--- src/rtl/query_requester.sv ---
// Initiator end of the query protocol: accepts core queries into NSLOT slots, issues
// request packets into the requestor NoC and matches responses back by reg_id.
// Optional feature macro: QREQ_RETRY_EN. When it is defined, timed-out queries are
// re-issued up to MAX_RETRY times before being abandoned. When it is undefined, a
// timeout abandons the query at once.
module query_requester #(
  parameter int unsigned DATA_W  = 16,
  parameter int unsigned RESP_W  = 25,
  parameter int unsigned REQ_W   = 12,
  parameter int unsigned NSLOT   = 4,
  parameter int unsigned TIMEOUT = 255
`ifdef QREQ_RETRY_EN
  ,
  parameter int unsigned MAX_RETRY = 2
`endif
) (
  input  logic              clk,
  input  logic              reset,
  input  logic [1:0]        id,
  input  logic              q_valid,
  input  logic [5:0]        q_reg_id,
  input  logic [1:0]        q_target,
  output logic              q_ready,
  output logic [REQ_W-1:0]  req_out,
  output logic              req_write,
  input  logic              req_full,
  input  logic              req_almost_full,
  input  logic [RESP_W-1:0] resp_in,
  output logic              res_valid,
  output logic [5:0]        res_reg_id,
  output logic [DATA_W-1:0] res_data,
  output logic              stray,
  output logic              err
);

  typedef enum logic [1:0] {StFree, StPend, StWait} slot_st_e;

  localparam logic [7:0] TimeoutVal = 8'(TIMEOUT);

  slot_st_e   state_q [NSLOT];
  slot_st_e   state_d [NSLOT];
  logic [5:0] reg_q   [NSLOT];
  logic [5:0] reg_d   [NSLOT];
  logic [1:0] tgt_q   [NSLOT];
  logic [1:0] tgt_d   [NSLOT];
  logic [7:0] timer_q [NSLOT];
  logic [7:0] timer_d [NSLOT];
`ifdef QREQ_RETRY_EN
  logic [1:0] retry_q [NSLOT];
  logic [1:0] retry_d [NSLOT];
`endif

  logic [NSLOT-1:0] accept_sel;
  logic [NSLOT-1:0] issue_sel;
  logic [NSLOT-1:0] match;
  logic             any_free;
  logic             dup;
  logic             accept;
  logic             issue_ok;
  logic [REQ_W-1:0] req_pkt;
  logic             timeout_err;

  logic              resp_v;
  logic [1:0]        resp_dest;
  logic [5:0]        resp_reg;
  logic [DATA_W-1:0] resp_data;

  assign resp_v    = resp_in[0];
  assign resp_dest = resp_in[2:1];
  assign resp_reg  = resp_in[8:3];
  assign resp_data = resp_in[DATA_W+8:9];

  // Throttle on NoC fullness: almost_full matters when a write is already in flight.
  assign issue_ok = !((req_write & req_almost_full) | (~req_write & req_full));

  // Slot selection: lowest FREE slot for accept, lowest PEND slot for issue, response match.
  always_comb begin
    any_free   = 1'b0;
    dup        = 1'b0;
    accept_sel = '0;
    issue_sel  = '0;
    match      = '0;
    req_pkt    = '0;
    for (int i = 0; i < NSLOT; i++) begin
      if (state_q[i] == StFree) begin
        if (!any_free) accept_sel[i] = 1'b1;
        any_free = 1'b1;
      end else if (reg_q[i] == q_reg_id) begin
        dup = 1'b1;
      end
      if (state_q[i] == StPend && issue_sel == '0) issue_sel[i] = 1'b1;
      match[i] = resp_v && (resp_dest == id) && (state_q[i] == StWait) &&
                 (reg_q[i] == resp_reg);
    end
    q_ready = reset & any_free & ~dup;
    accept  = q_valid & q_ready;
    if (!accept) accept_sel = '0;
    if (!issue_ok) issue_sel = '0;
    for (int i = 0; i < NSLOT; i++) begin
      if (issue_sel[i]) req_pkt = REQ_W'({1'b0, reg_q[i], id, tgt_q[i], 1'b1});
    end
  end

  // Per-slot next state: accept, issue, response match (wins over timeout), timer/timeout.
  always_comb begin
    timeout_err = 1'b0;
    for (int i = 0; i < NSLOT; i++) begin
      state_d[i] = state_q[i];
      reg_d[i]   = reg_q[i];
      tgt_d[i]   = tgt_q[i];
      timer_d[i] = timer_q[i];
`ifdef QREQ_RETRY_EN
      retry_d[i] = retry_q[i];
`endif
      unique case (state_q[i])
        StFree: begin
          if (accept_sel[i]) begin
            state_d[i] = StPend;
            reg_d[i]   = q_reg_id;
            tgt_d[i]   = q_target;
`ifdef QREQ_RETRY_EN
            retry_d[i] = 2'd0;
`endif
          end
        end
        StPend: begin
          if (issue_sel[i]) begin
            state_d[i] = StWait;
            timer_d[i] = 8'd0;
          end
        end
        StWait: begin
          if (match[i]) begin
            state_d[i] = StFree;
          end else if (timer_q[i] == TimeoutVal) begin
`ifdef QREQ_RETRY_EN
            if (32'(retry_q[i]) < MAX_RETRY) begin
              retry_d[i] = retry_q[i] + 2'd1;
              state_d[i] = StPend;
            end else begin
              state_d[i]  = StFree;
              timeout_err = 1'b1;
            end
`else
            state_d[i]  = StFree;
            timeout_err = 1'b1;
`endif
          end else begin
            timer_d[i] = timer_q[i] + 8'd1;
          end
        end
        default: state_d[i] = StFree;
      endcase
    end
  end

  // Slot state registers; reset discards every outstanding query.
  always_ff @(posedge clk) begin
    if (!reset) begin
      for (int i = 0; i < NSLOT; i++) begin
        state_q[i] <= StFree;
        reg_q[i]   <= 6'd0;
        tgt_q[i]   <= 2'd0;
        timer_q[i] <= 8'd0;
`ifdef QREQ_RETRY_EN
        retry_q[i] <= 2'd0;
`endif
      end
    end else begin
      for (int i = 0; i < NSLOT; i++) begin
        state_q[i] <= state_d[i];
        reg_q[i]   <= reg_d[i];
        tgt_q[i]   <= tgt_d[i];
        timer_q[i] <= timer_d[i];
`ifdef QREQ_RETRY_EN
        retry_q[i] <= retry_d[i];
`endif
      end
    end
  end

  // Registered outputs: request strobe/packet, result, stray and err pulses.
  always_ff @(posedge clk) begin
    if (!reset) begin
      req_out    <= '0;
      req_write  <= 1'b0;
      res_valid  <= 1'b0;
      res_reg_id <= 6'd0;
      res_data   <= '0;
      stray      <= 1'b0;
      err        <= 1'b0;
    end else begin
      req_write <= |issue_sel;
      if (|issue_sel) req_out <= req_pkt;
      res_valid <= |match;
      if (|match) begin
        res_reg_id <= resp_reg;
        res_data   <= resp_data;
      end
      stray <= resp_v & ~(|match);
      err   <= timeout_err;
    end
  end

endmodule

--- config.mk ---
export PLATFORM = ihp-sg13g2
export DESIGN_NAME = query_requester
export DESIGN_NICKNAME = d
export VERILOG_FILES = /design/src/rtl/query_requester.sv
export SDC_FILE = /design/constraint.sdc
export NUM_CORES = 1
export LEC_CHECK = 0
export BUFFER_PORTS_ARGS = -buffer_cell sg13g2_buf_2
export CORE_AREA = 20 20 158 161
export CTS_BUF_LIST = sg13g2_buf_8
export CTS_CLUSTER_DIAMETER = 100
export DETAILED_ROUTE_END_ITERATION = 8
export DIE_AREA = 0 0 178 181
export PLACE_DENSITY = 0.82
export SLEW_MARGIN = 20
export SYNTH_ARGS = -nofsm -noshare
export SYNTH_HDL_FRONTEND = slang
export SYNTH_SLANG_ARGS = --single-unit
--- constraint.sdc ---
create_clock -name clk -period 3.3 [get_ports clk]
set_input_delay 0.165 -clock clk [delete_from_list [all_inputs] [get_ports clk]]
set_output_delay 0.165 -clock clk [all_outputs]
set_load 0.005 [all_outputs]
==> results of run 1 <==
[registers in the layout, indices dropped and copies added (netlist names)]
name,count
req_write,1
state_q,8
tgt_q,8
stray,1
reg_q,24
req_out,11
err,1
res_valid,1
res_reg_id,6
timer_q,32
res_data,16
[layout make-up]
cell class | instances | area [sq um] | share of cell area
clock buffer | 17 | 401.0 | 0.03154
clock inverter | 3 | 16.33 | 0.001285
inverter | 16 | 87.09 | 0.006851
multi-input combinational | 492 | 5095 | 0.4008
sequential | 109 | 5340 | 0.4201
tie | 110 | 798.3 | 0.06280
timing repair buffer | 115 | 974.3 | 0.07665
[metal layers]
metal   up-vias  wire (microns)  GRT usage
Metal4        2            1006   0.001377
Metal3      182            9107     0.1340
Metal1     2657               -          -
Metal2     2329           11210     0.2328
Metal5        -              27          0
[cell families after synthesis]
logic type,after synthesis
buffers and inverters,75
AO/OA/AOI/OAI,111
other,2
flip-flops,109
XOR/XNOR,54
AND/OR/NAND/NOR,301
multiplexers,26
[worst reg2reg max path: stages, from the launching register on]
cell	delay, ns
sg13g2_dfrbpq_1	0.22
sg13g2_nor2_2	0.14
sg13g2_nor3_1	0.10
sg13g2_a221oi_1	0.23
sg13g2_and4_1	0.26
sg13g2_nand3b_1	0.27
sg13g2_buf_1	0.21
sg13g2_mux2_1	0.16
[how the worst min path moves through the flow]
stage / from / endpoint
floorplan: resp_in[0] / stray
global placement: timer_q[3][7] / timer_q[3][7]
detailed placement: res_data[14] / res_data[14]
CTS: resp_in[0] / stray
global route: resp_in[0] / stray
finish: resp_in[0] / stray
[power groups by stage]
stage	Sequential, mW	Combinational, mW	Clock [mW]
floorplan	1.86	0.128	0
global placement	1.86	0.171	0
detailed placement	1.86	0.175	0
CTS	1.84	0.175	0.711
global route	1.85	0.197	0.752
finish	1.85	0.179	0.693
[metrics by stage]
step | instances | hold slack, ns | area (sq um) | util
floorplan | 786 | 0.2555 | 11910 | -
global placement | 842 | 0.2795 | 12290 | 0.6558
detailed placement | 842 | 0.2858 | 12290 | 0.6558
CTS | 862 | 0.07970 | 12710 | 0.6781
global route | 862 | 0.07050 | 12710 | 0.6781
finish | 862 | 0.09399 | 12710 | 0.6781
[synth_stat cells, types with 7 or more instances]
master             n
sg13g2_nand2b_1   35
sg13g2_and4_1      7
sg13g2_nand4_1    23
sg13g2_nand3_1    31
sg13g2_a21oi_1    45
sg13g2_buf_2      20
sg13g2_buf_4       8
sg13g2_xor2_1     31
sg13g2_xnor2_1    23
sg13g2_nor4_1      8
sg13g2_and2_1     34
sg13g2_buf_1      27
sg13g2_inv_1      16
sg13g2_nor2b_1    13
sg13g2_nand2_1    77
sg13g2_mux2_1     25
sg13g2_o21ai_1    41
sg13g2_nor2_1     29
sg13g2_dfrbpq_1  109
sg13g2_nor3_1     16
sg13g2_a221oi_1   14
==> results summary, run 1 <==
The flow ran to the end, but the final reports show violations. The final reports fail on max-fanout violations. Walking the worst path, the cells encountered are nor2_2, nor3_1, a221oi_1, and4_1, nand3b_1, buf_1, mux2_1. The number of cells on the worst reg-to-reg path is 7.

In this run the number of cells on the critical path is 7. After clock tree synthesis, the flow added hold-fix buffers numbering 0. The initial antenna violation count is 0.

Setup violations remaining at the end of the flow were counted as 0. The I/O pin count is a little under 80. Post-CTS timing repair inserted 0 buffers for setup. The launching point of the worst reg2reg path is state_q[0][0]. The combinational family with the most area after synthesis is simple AND/OR/NAND/NOR gates.

In this design, the largest share of critical-path delay is due to simple AND/OR/NAND/NOR gates. Dividing the detail-routed via count by the number of cells gives roughly 6. The clock arrives with ~0.0064 ns of skew. In this run the worst setup path begins at state_q[0][0]. Of the total power, the clock network draws 0.255.

The source-to-sink clock delay at the later pin of the worst-skew pair came out at between 0.2 and 0.25 ns. The number of cells produced by synthesis came out at around 680. The combined global-route utilization of all metal layers came out at 0.08946. The maximum level of the CTS H-tree is 4.

For this design the static power due to leakage is ~430 nW. Max-cap violations in this run came to 0. The internal portion of the total power is 2.274 mW. The critical path's slowest cell is sg13g2_nand3b_1. In the layout the commonest cells are sg13g2_dfrbpq_1, sg13g2_tiehi, sg13g2_nand2_1, sg13g2_buf_2, sg13g2_a21oi_1. The number of nets at the end of the flow is roughly 900. The CTS tree is built. The count of port buffers added during placement came out at 77. The number of hold violations in the final report is 0. The endpoint required time on the critical path came out at 3.42 ns.

The number of gates resized after CTS was 0. The root buffer cell chosen for the clock tree is sg13g2_buf_8. The die is 181 microns tall. Setup repair after global routing left no endpoint under its margin. The signed area change from the synthesized netlist to the final layout is 14.27%.

The setup path with the least slack is of type register to register. The post-synthesis share of cell area spent on xor and xnor gates is 0.07046. The multiplexer share of the synthesized area is 0.04257. The aggregate global routing overflow came out at 0. VDD sags by at most 3.360 mV. The max-fanout violation count came out at 1.

The sequential cell fraction of total power is 0.679. The data arrival time at the worst-slack endpoint came out at 1.82 ns. The sequential fraction of the synthesis area is 0.4800. The number of buffers and inverters on the critical path is 1. Timing analysis after detailed placement gives a worst setup slack of 1.605 ns.

The total half-perimeter wirelength after legalization and detailed placement is 16790 microns. The class of the tightest hold or removal check is primary input to register. The number of antenna repair diodes is 0. In this run the worst path has a maximum fanout of 6. The die covers 0.03222 sq mm. The final routed wirelength across all metal layers is approximately 21000 microns. The slack of the worst reg-to-reg path is about 1.6 ns. In this design, the stage delay of the slowest critical-path cell is ~0.27 ns. At the pin with the least slew margin, the transition time is ~0.51 ns.

The post-synthesis cell area came out at between 0.01 and 0.015 sq mm. The number of distinct standard cells referenced by the synthesized netlist is 37. The post-route fraction of the period consumed by the critical path came out at 0.5173. The endpoint identified for the worst register-to-register timing path is reg_q[1][1]. The share of layout cells above drive strength 1 came out at 0.1172.

The placeable core region is roughly 0.019 sq mm. The number of buffers on the longest clock path came out at 2. The count of nets left with antenna violations once routing finished came out at 0. STA classifies the critical path startpoint as a register.

The switching power is ~440 uW. Power spread over the standard cell area amounts to 213.7 mW/mm^2. In the synthesized netlist the dominant register cell turns out to be sg13g2_dfrbpq_1. The number of synthesized register bits came out at between 100 and 150.

The biggest area contributor in the post-synthesis netlist is sg13g2_dfrbpq_1. The count of unresolved DRC violations after routing came out at 0. The routed length per placed instance is about 25 microns. The most critical setup path has its endpoint at reg_q[1][1]. Subtracting the final worst setup slack from the clock period gives approximately 1.7 ns. The CTS buffer count came out at 17. For this block, the initial DRC count from the detailed router was 327. The number of global-route vias before repair came out at between 5000 and 6000.

The top cell type's share of synthesized area came out at 0.4800. The horizontal extent of the die came out at around 180 microns. The total negative slack came out at 0 ns. Measured against its own limit, the worst slew margin works out to 0.7976. The first global-routing pass estimated ~33000 microns of wire. The setup slack after layout came out at ~1.6 ns. The initial cell density of the core is 0.5934. Of the total power, the share spent switching nets is 0.1630. The worst setup path is captured at a register. The number of sinks driven by the clock tree is between 100 and 150.

Of the total power, combinational logic draws 0.066. The total iterations of the first detailed-routing run is 5. The number of cells on the worst hold path is 2.

The fill cell instance count of the final layout came out at between 900 and 1000. After synthesis, the mean cell area works out to 16.41 sq um. The max-slew violation count is 0. The count of synthesis-stage warnings from yosys came out at 1. The simple-gate share of the synthesized area is 0.2448. The complex-gate fraction of the synthesized area came out at 0.1001.

The highest clock rate came out at a little under 0.6 GHz. Entering global routing, the biggest net connects 17 pins. The post-CTS clock slew at the launch and capture registers of the worst setup and hold paths is approximately 0.030 ns. The total vias in the final route is about 5200. By area the synthesized netlist is led by sg13g2_dfrbpq_1, sg13g2_nand2_1, sg13g2_mux2_1. The congestion estimate from routability-driven global placement came to around 0.5. The total power of the final layout is ~2.7 mW. The tap cell count is 0.

The number of rows in the core area came out at 36.
Note: power is estimated with default switching activity, not from simulation.
==> inputs of run 2 (changes only) <==
==> constraint.sdc (replaced) <==
create_clock -name clk -period 1.6 [get_ports clk]
set_input_delay 0.08 -clock clk [delete_from_list [all_inputs] [get_ports clk]]
set_output_delay 0.08 -clock clk [all_outputs]
set_load 0.005 [all_outputs]
==> results summary, run 2 (synthesis results as in run 1) <==
The wire length of the first global-routing pass came out at roughly 34000 microns. The first detailed-routing pass took 4 iterations. The final standard cell area without fillers came out at between 0.01 and 0.015 sq mm. Measured in cells, the most critical reg-to-reg path has a length of 7.

From synthesis to final layout, the design area changed by 16.11%. The maximum level of the CTS H-tree is 4. The total negative slack came out at 0 ns.

Setup slack closes at ~0.031 ns. The worst relative slew slack came out at 0.8687. In this run the standard cell core region covers 0.01875 sq mm. For hold timing, the worst endpoint is res_data[1].

For this design the ratio of total power to cell area is around 440 mW/mm^2. The routed layout has 5347 vias. Dividing the detail-routed via count by the number of cells gives slightly above 6. The max-fanout violation count is 1. The I/O pin count is 79. The detailed router finished its first iteration with approximately 320 violations. The actual slew at the worst max-slew pin is ~0.33 ns.

The number of hold violations in the final report came out at 0. The post-CTS clock slew at the launch and capture registers of the worst setup and hold paths is 0.03 ns. The endpoint required time on the critical path came out at ~1.7 ns. The post-place setup slack is 0.04937 ns. For the worst setup path, the data arrival time is ~1.7 ns.

In this run the vertical extent of the chip is 181 microns. The peak fanout along the critical path came out at 8. The CTS tree is built. The endpoint identified for the worst register-to-register timing path is reg_q[3][5]. The utilization of the core after routing is 0.6890. The worst setup path is captured at a register. Max-cap violations in this run came to 0.

The number of global-route vias before repair is 5262. The register with the most flip-flops in the final layout is timer_q. The count of port buffers added during placement is 77. The worst ir drop on vdd came out at 10.34 mV. The total half-perimeter wirelength after legalization and detailed placement came out at approximately 17000 microns. The number of antenna repair diodes came out at 0. In the layout the commonest cells are sg13g2_dfrbpq_1, sg13g2_tiehi, sg13g2_buf_2.

The number of rows in the core area came out at 36. The worst-case clock skew is 0.01086 ns. The number of cells on the worst hold path is 3. The aggregate global routing overflow came out at 0. After detailed routing, the average wire length per cell comes to about 25 microns. The area of the die came out at 0.03222 sq mm. The flip-flop count of the largest register after layout is 32. The fill cell instance count of the final layout is 912. The number of sinks driven by the clock tree is 109. The max-slew violation count came out at 0. The maximum number of pins on one net before global-route repair is 17.

The path class of the tightest hold or removal check is primary input to register. The number of buffers on the longest clock path is 2. Dividing the final minimum period by the clock period gives 0.9804. The worst setup path is of the register to register kind. The initial antenna violation count is 0. The clock period could shrink to roughly 1.6 ns. The source-to-sink clock delay at the later pin of the worst-skew pair is 0.24 ns. The remaining antenna violation count is 0.

The leakage power figure is around 430 nW. The root buffer cell is sg13g2_buf_8. The number of nets at the end of the flow came out at 923.

The CTS buffer count came out at 17. The run finished, with violations left. The highest clock rate came out at about 0.64 GHz. The combined global-route utilization of all metal layers came out at 0.09111. The initial cell density of the core came out at 0.5934.

In this run the most critical hold path is launched from resp_in[10]. Across all register-to-register paths, the minimum setup slack is roughly 0.031 ns. The area of placed instances came out at 0.01241 sq mm.

The share of layout cells above drive strength 1 came out at 0.1233. Setup violations remaining at the end of the flow were counted as 0. The final weighted congestion in routability-driven placement is 0.4913. The largest registers in the layout are timer_q x32, reg_q x24, res_data x16. The horizontal extent of the die is about 180 microns. The worst register-to-register path begins at reg_q[1][3]. The critical path launch point type is a register.

The flow inserted 0 tap cells. The checks that failed: max-fanout violations. The final routed wirelength across all metal layers came out at 21830 microns. The count of unresolved DRC violations after routing is 0.
-- run 2: metrics by stage --
stage          hold WS, ns  std cells  power, mW
5_1_grt          0.0003769        884      5.780
2_1_floorplan       0.1705        786      4.094
4_1_cts            0.01232        878      5.636
3_3_place_gp        0.2485        857      4.204
6_report           0.02897        884      5.622
3_5_place_dp        0.2521        857      4.215
-- run 2: how the worst max path moves through the flow --
stage	endpoint	slack (ns)	startpoint
2_1_floorplan	timer_q[1][6]	0.22	req_write
3_5_place_dp	res_data[11]	0.05	state_q[2][1]
4_1_cts	res_data[11]	0.04	state_q[2][1]
3_3_place_gp	res_reg_id[0]	0.09	state_q[2][1]
5_1_grt	timer_q[3][4]	-0.03	reg_q[3][4]
6_report	reg_q[3][5]	0.03	reg_q[1][3]
-- run 2: layout make-up --
type / instances / area [sq um] / share of cell area
clock inverter: 3 / 16.33 / 0.001264
tie: 110 / 798.3 / 0.06181
timing repair buffer: 137 / 1174 / 0.09088
multi-input combinational: 492 / 5100 / 0.3949
inverter: 16 / 87.09 / 0.006743
clock buffer: 17 / 401.0 / 0.03104
sequential: 109 / 5340 / 0.4134
-- run 2: routing by layer --
metal / part of all wire / routed length (microns) / track usage / up-vias
Metal5: 0.0032 / 69 / 0 / -
Metal1: - / - / - / 2703
Metal4: 0.058 / 1261 / 0.002342 / 10
Metal2: 0.52 / 11360 / 0.2353 / 2405
Metal3: 0.42 / 9141 / 0.1371 / 229
-- run 2: where the power goes --
part / internal [mW] / switching (mW)
clock: 0.781 / 0.644
sequential: 3.77 / 0.0372
combinational: 0.153 / 0.240
-- run 2: worst max-delay path, cell delays in order (launching register included) --
cell and delay [ns]:
sg13g2_dfrbpq_1 0.23, sg13g2_xor2_1 0.15, sg13g2_nor3_1 0.08, sg13g2_a221oi_1 0.21
sg13g2_and4_2 0.28, sg13g2_nand3_1 0.18, sg13g2_buf_4 0.17, sg13g2_mux2_1 0.15
-- run 2: timing repair --
item | CTS | global route
setup endpoints to repair | 0 | 32
gates resized for setup | 0 | 3
setup buffers | 0 | 5
hold endpoints to repair | 1 | 1
hold buffers | 1 | 1
==> inputs of run 3 (changes only) <==
--- a/config.mk
+++ b/config.mk
@@ -11,7 +11,7 @@
 export CTS_CLUSTER_DIAMETER = 100
 export DETAILED_ROUTE_END_ITERATION = 8
 export DIE_AREA = 0 0 178 181
-export PLACE_DENSITY = 0.82
+export PLACE_DENSITY = 0.88
 export SLEW_MARGIN = 20
 export SYNTH_ARGS = -nofsm -noshare
 export SYNTH_HDL_FRONTEND = slang
==> results summary, run 3 (synthesis results as in run 1) <==
The number of antenna repair diodes is 0. The path with the worst hold slack has its endpoint at res_data[12]. The maximum number of pins on one net before global-route repair came out at 17. The sequential cell fraction of total power came out at 0.677. For this design the static power due to leakage is between 400 and 500 nW. The maximum single-stage delay on the critical path came out at between 0.2 and 0.3 ns. The share of layout cells above drive strength 1 came out at 0.1234. Prior to clock tree synthesis, the placed netlist has a worst setup slack of around 0.034 ns. The total vias in the final route is 5354.

The final layout contains roughly 920 nets. For this floorplan the total number of well-tap instances is 0. The critical path launch point type is a register. The number of buffers and inverters on the critical path is 1. The peak fanout along the critical path is 6. The endpoint identified for the worst register-to-register timing path is reg_q[2][1]. The worst hold path begins at resp_in[21]. The maximum level of the CTS H-tree is 4. The setup check on the worst reg-to-reg path leaves a slack of 0.05 ns. The number of rows in the core area came out at 36.

Among all stages on the critical path, the largest delay is contributed by sg13g2_and4_2. The initial utilization of the core area, before any placement, comes to 0.5934. Counting flops per register, the top entry is timer_q.

The initial antenna violation count was 0. The endpoint required time on the critical path came out at 1.71 ns. The routed length per placed instance is around 25 microns. The worst hold path was traced through 3 stages. For this run the aggregate overflow at the end of global routing stands at 0. The I/O pin count came out at 79. The data arrival time at the worst-slack endpoint came out at roughly 1.7 ns. After detailed routing, the number of vias per cell comes to between 6 and 7. The register with the most flip-flops in the layout has 32 of them. Of the total power, the clock network draws 0.253. The checks that failed: max-fanout violations.

The post-route fraction of the period consumed by the critical path came out at 0.9702. The min-delay analysis places its worst path in the category primary input to register. The worst relative slew slack came out at 0.8639. The actual slew at the worst max-slew pin is roughly 0.34 ns. The flow ran to the end, but the final reports show violations. Among cell families on the critical path, the largest total delay comes from simple AND/OR/NAND/NOR gates.

The number of buffers on the longest clock path came out at 2. The placeable core region is 0.01875 sq mm. The total half-perimeter wirelength after legalization and detailed placement is ~18000 microns. The highest clock rate is around 0.64 GHz. The worst ir drop on vdd came out at approximately 23 mV. The setup slack after layout came out at between 0.04 and 0.05 ns. The power density over the cells is between 400 and 500 mW/mm^2.

Measured on the finished design, the core utilization comes to 0.6882. The total negative slack came out at 0 ns. The element type at the critical path end is a register. Clock-pin slew was measured on the worst setup and hold paths at approximately 0.040 ns. Traced cell by cell, the critical path runs through xor2_1, nor3_1, a221oi_1, and4_2, nand3_1, buf_1, mux2_1. After detailed routing, the total wire length is 22310 microns. In the layout the commonest cells are sg13g2_dfrbpq_1, sg13g2_tiehi, sg13g2_buf_2.

The launching point of the worst reg2reg path is reg_q[1][2]. The die height is 181 microns. The count of unresolved DRC violations after routing came out at 0. The number of max-cap violations is 0. The root buffer cell chosen for the clock tree is sg13g2_buf_8.

The max-fanout violation count was 1. The worst-case clock skew is 0.008238 ns. The total setup violations reported at the end of the flow is 0. The final-layout worst hold slack is between 0.02 and 0.03 ns. The number of placed instances, taps included, is ~860. The max-slew violation count came to 0. At the end of routability-driven placement, the weighted congestion stood at 0.4885. The floorplan step defined a die boundary enclosing between 0.03 and 0.04 sq mm. Summing all non-filler instances in the final layout gives an area of 0.01290 sq mm. The wire length of the first global-routing pass came out at ~35000 microns. Setup repair after global routing could not meet its margin everywhere. The fraction of power consumed by combinational cells came out at 0.070. The largest registers in the layout are timer_q x32, reg_q x24, res_data x16. The critical path is of the register to register type.

For this design, the sink count on the clock tree is 109. The total internal power came out at 4.701 mW. The total power of the final layout came out at around 5.6 mW. The signed area change from the synthesized netlist to the final layout is 15.97%. The area of placed instances came out at 0.01242 sq mm. The number of global-route vias before repair is roughly 5200. The path depth of the worst reg2reg path is 7.

The first-iteration detailed-routing DRC count is between 300 and 400. For this run, the detailed router's first-pass iteration total came to 5. The CTS buffer count is 17. Clock latency on the worst-skew pair, taken at its later pin, is around 0.23 ns. The CTS tree is built.

The number of hold violations in the final report is 0. The die is ~180 microns wide. The count of port buffers added during placement is 77. In this run the power spent charging and discharging nets is around 920 uW. The combined global-route utilization of all metal layers came out at 0.09279. The count of placed standard cells in the final layout, fillers left out is between 800 and 900. The shortest period the worst path allows came out at around 1.6 ns. Once detail routing completed, the nets flagged for antenna violations numbered 0. Of the total power, the share spent switching nets is 0.1637.
-- run 3: cell types whose count changed in the layout (fill, tap and decap cells not counted), sizes merged --
cell / before / now
dlygate4sd3: 2 / 1
-- run 3: power groups by stage --
stage / logic [mW] / registers, mW / clock network, mW
3_3_place_gp: 0.359 / 3.84 / 0
5_1_grt: 0.431 / 3.81 / 1.52
6_report: 0.394 / 3.81 / 1.42
2_1_floorplan: 0.264 / 3.83 / 0
4_1_cts: 0.375 / 3.80 / 1.44
3_5_place_dp: 0.372 / 3.84 / 0
-- run 3: tightest hold or removal path: cells and delay by family --
kind	cells	cell delay (ns)
AO/OA/AOI/OAI	1	0.05
buffers and inverters	1	0.06
AND/OR/NAND/NOR	1	0.03
-- run 3: repair_timing --
action / in CTS / in global routing
setup buffers: 0 / 4
resized for setup: 0 / 4
setup endpoints to repair: 0 / 23
hold buffers: 0 / 1
hold endpoints to repair: 0 / 1
-- run 3: area by class of cell --
type	instances	area, sq um
fill	875	5846
timing repair buffer	136	1150
clock buffer	17	401.0
clock inverter	3	16.33
inverter	16	87.09
tie	110	798.3
multi-input combinational	492	5108
sequential	109	5340
-- run 3: metal layers --
layer	routed length [microns]	vias to the layer above	track usage
Metal1	-	2698	-
Metal2	12030	2418	0.2445
Metal3	9112	234	0.1368
Metal4	1140	4	0.001102
Metal5	18	-	0
-- run 3: worst max path at each step --
stage                   from            end  slack (ns)  cells past startpoint
3_3_place_gp   state_q[0][0]    reg_q[3][3]        0.17                      7
4_1_cts        state_q[0][1]    reg_q[3][4]        0.02                      7
2_1_floorplan      req_write  timer_q[1][6]        0.22                      8
6_report         reg_q[1][2]    reg_q[2][1]        0.05                      7
5_1_grt          reg_q[3][2]   res_data[13]       0.004                      7
3_5_place_dp   state_q[0][0]    reg_q[3][4]        0.03                      7
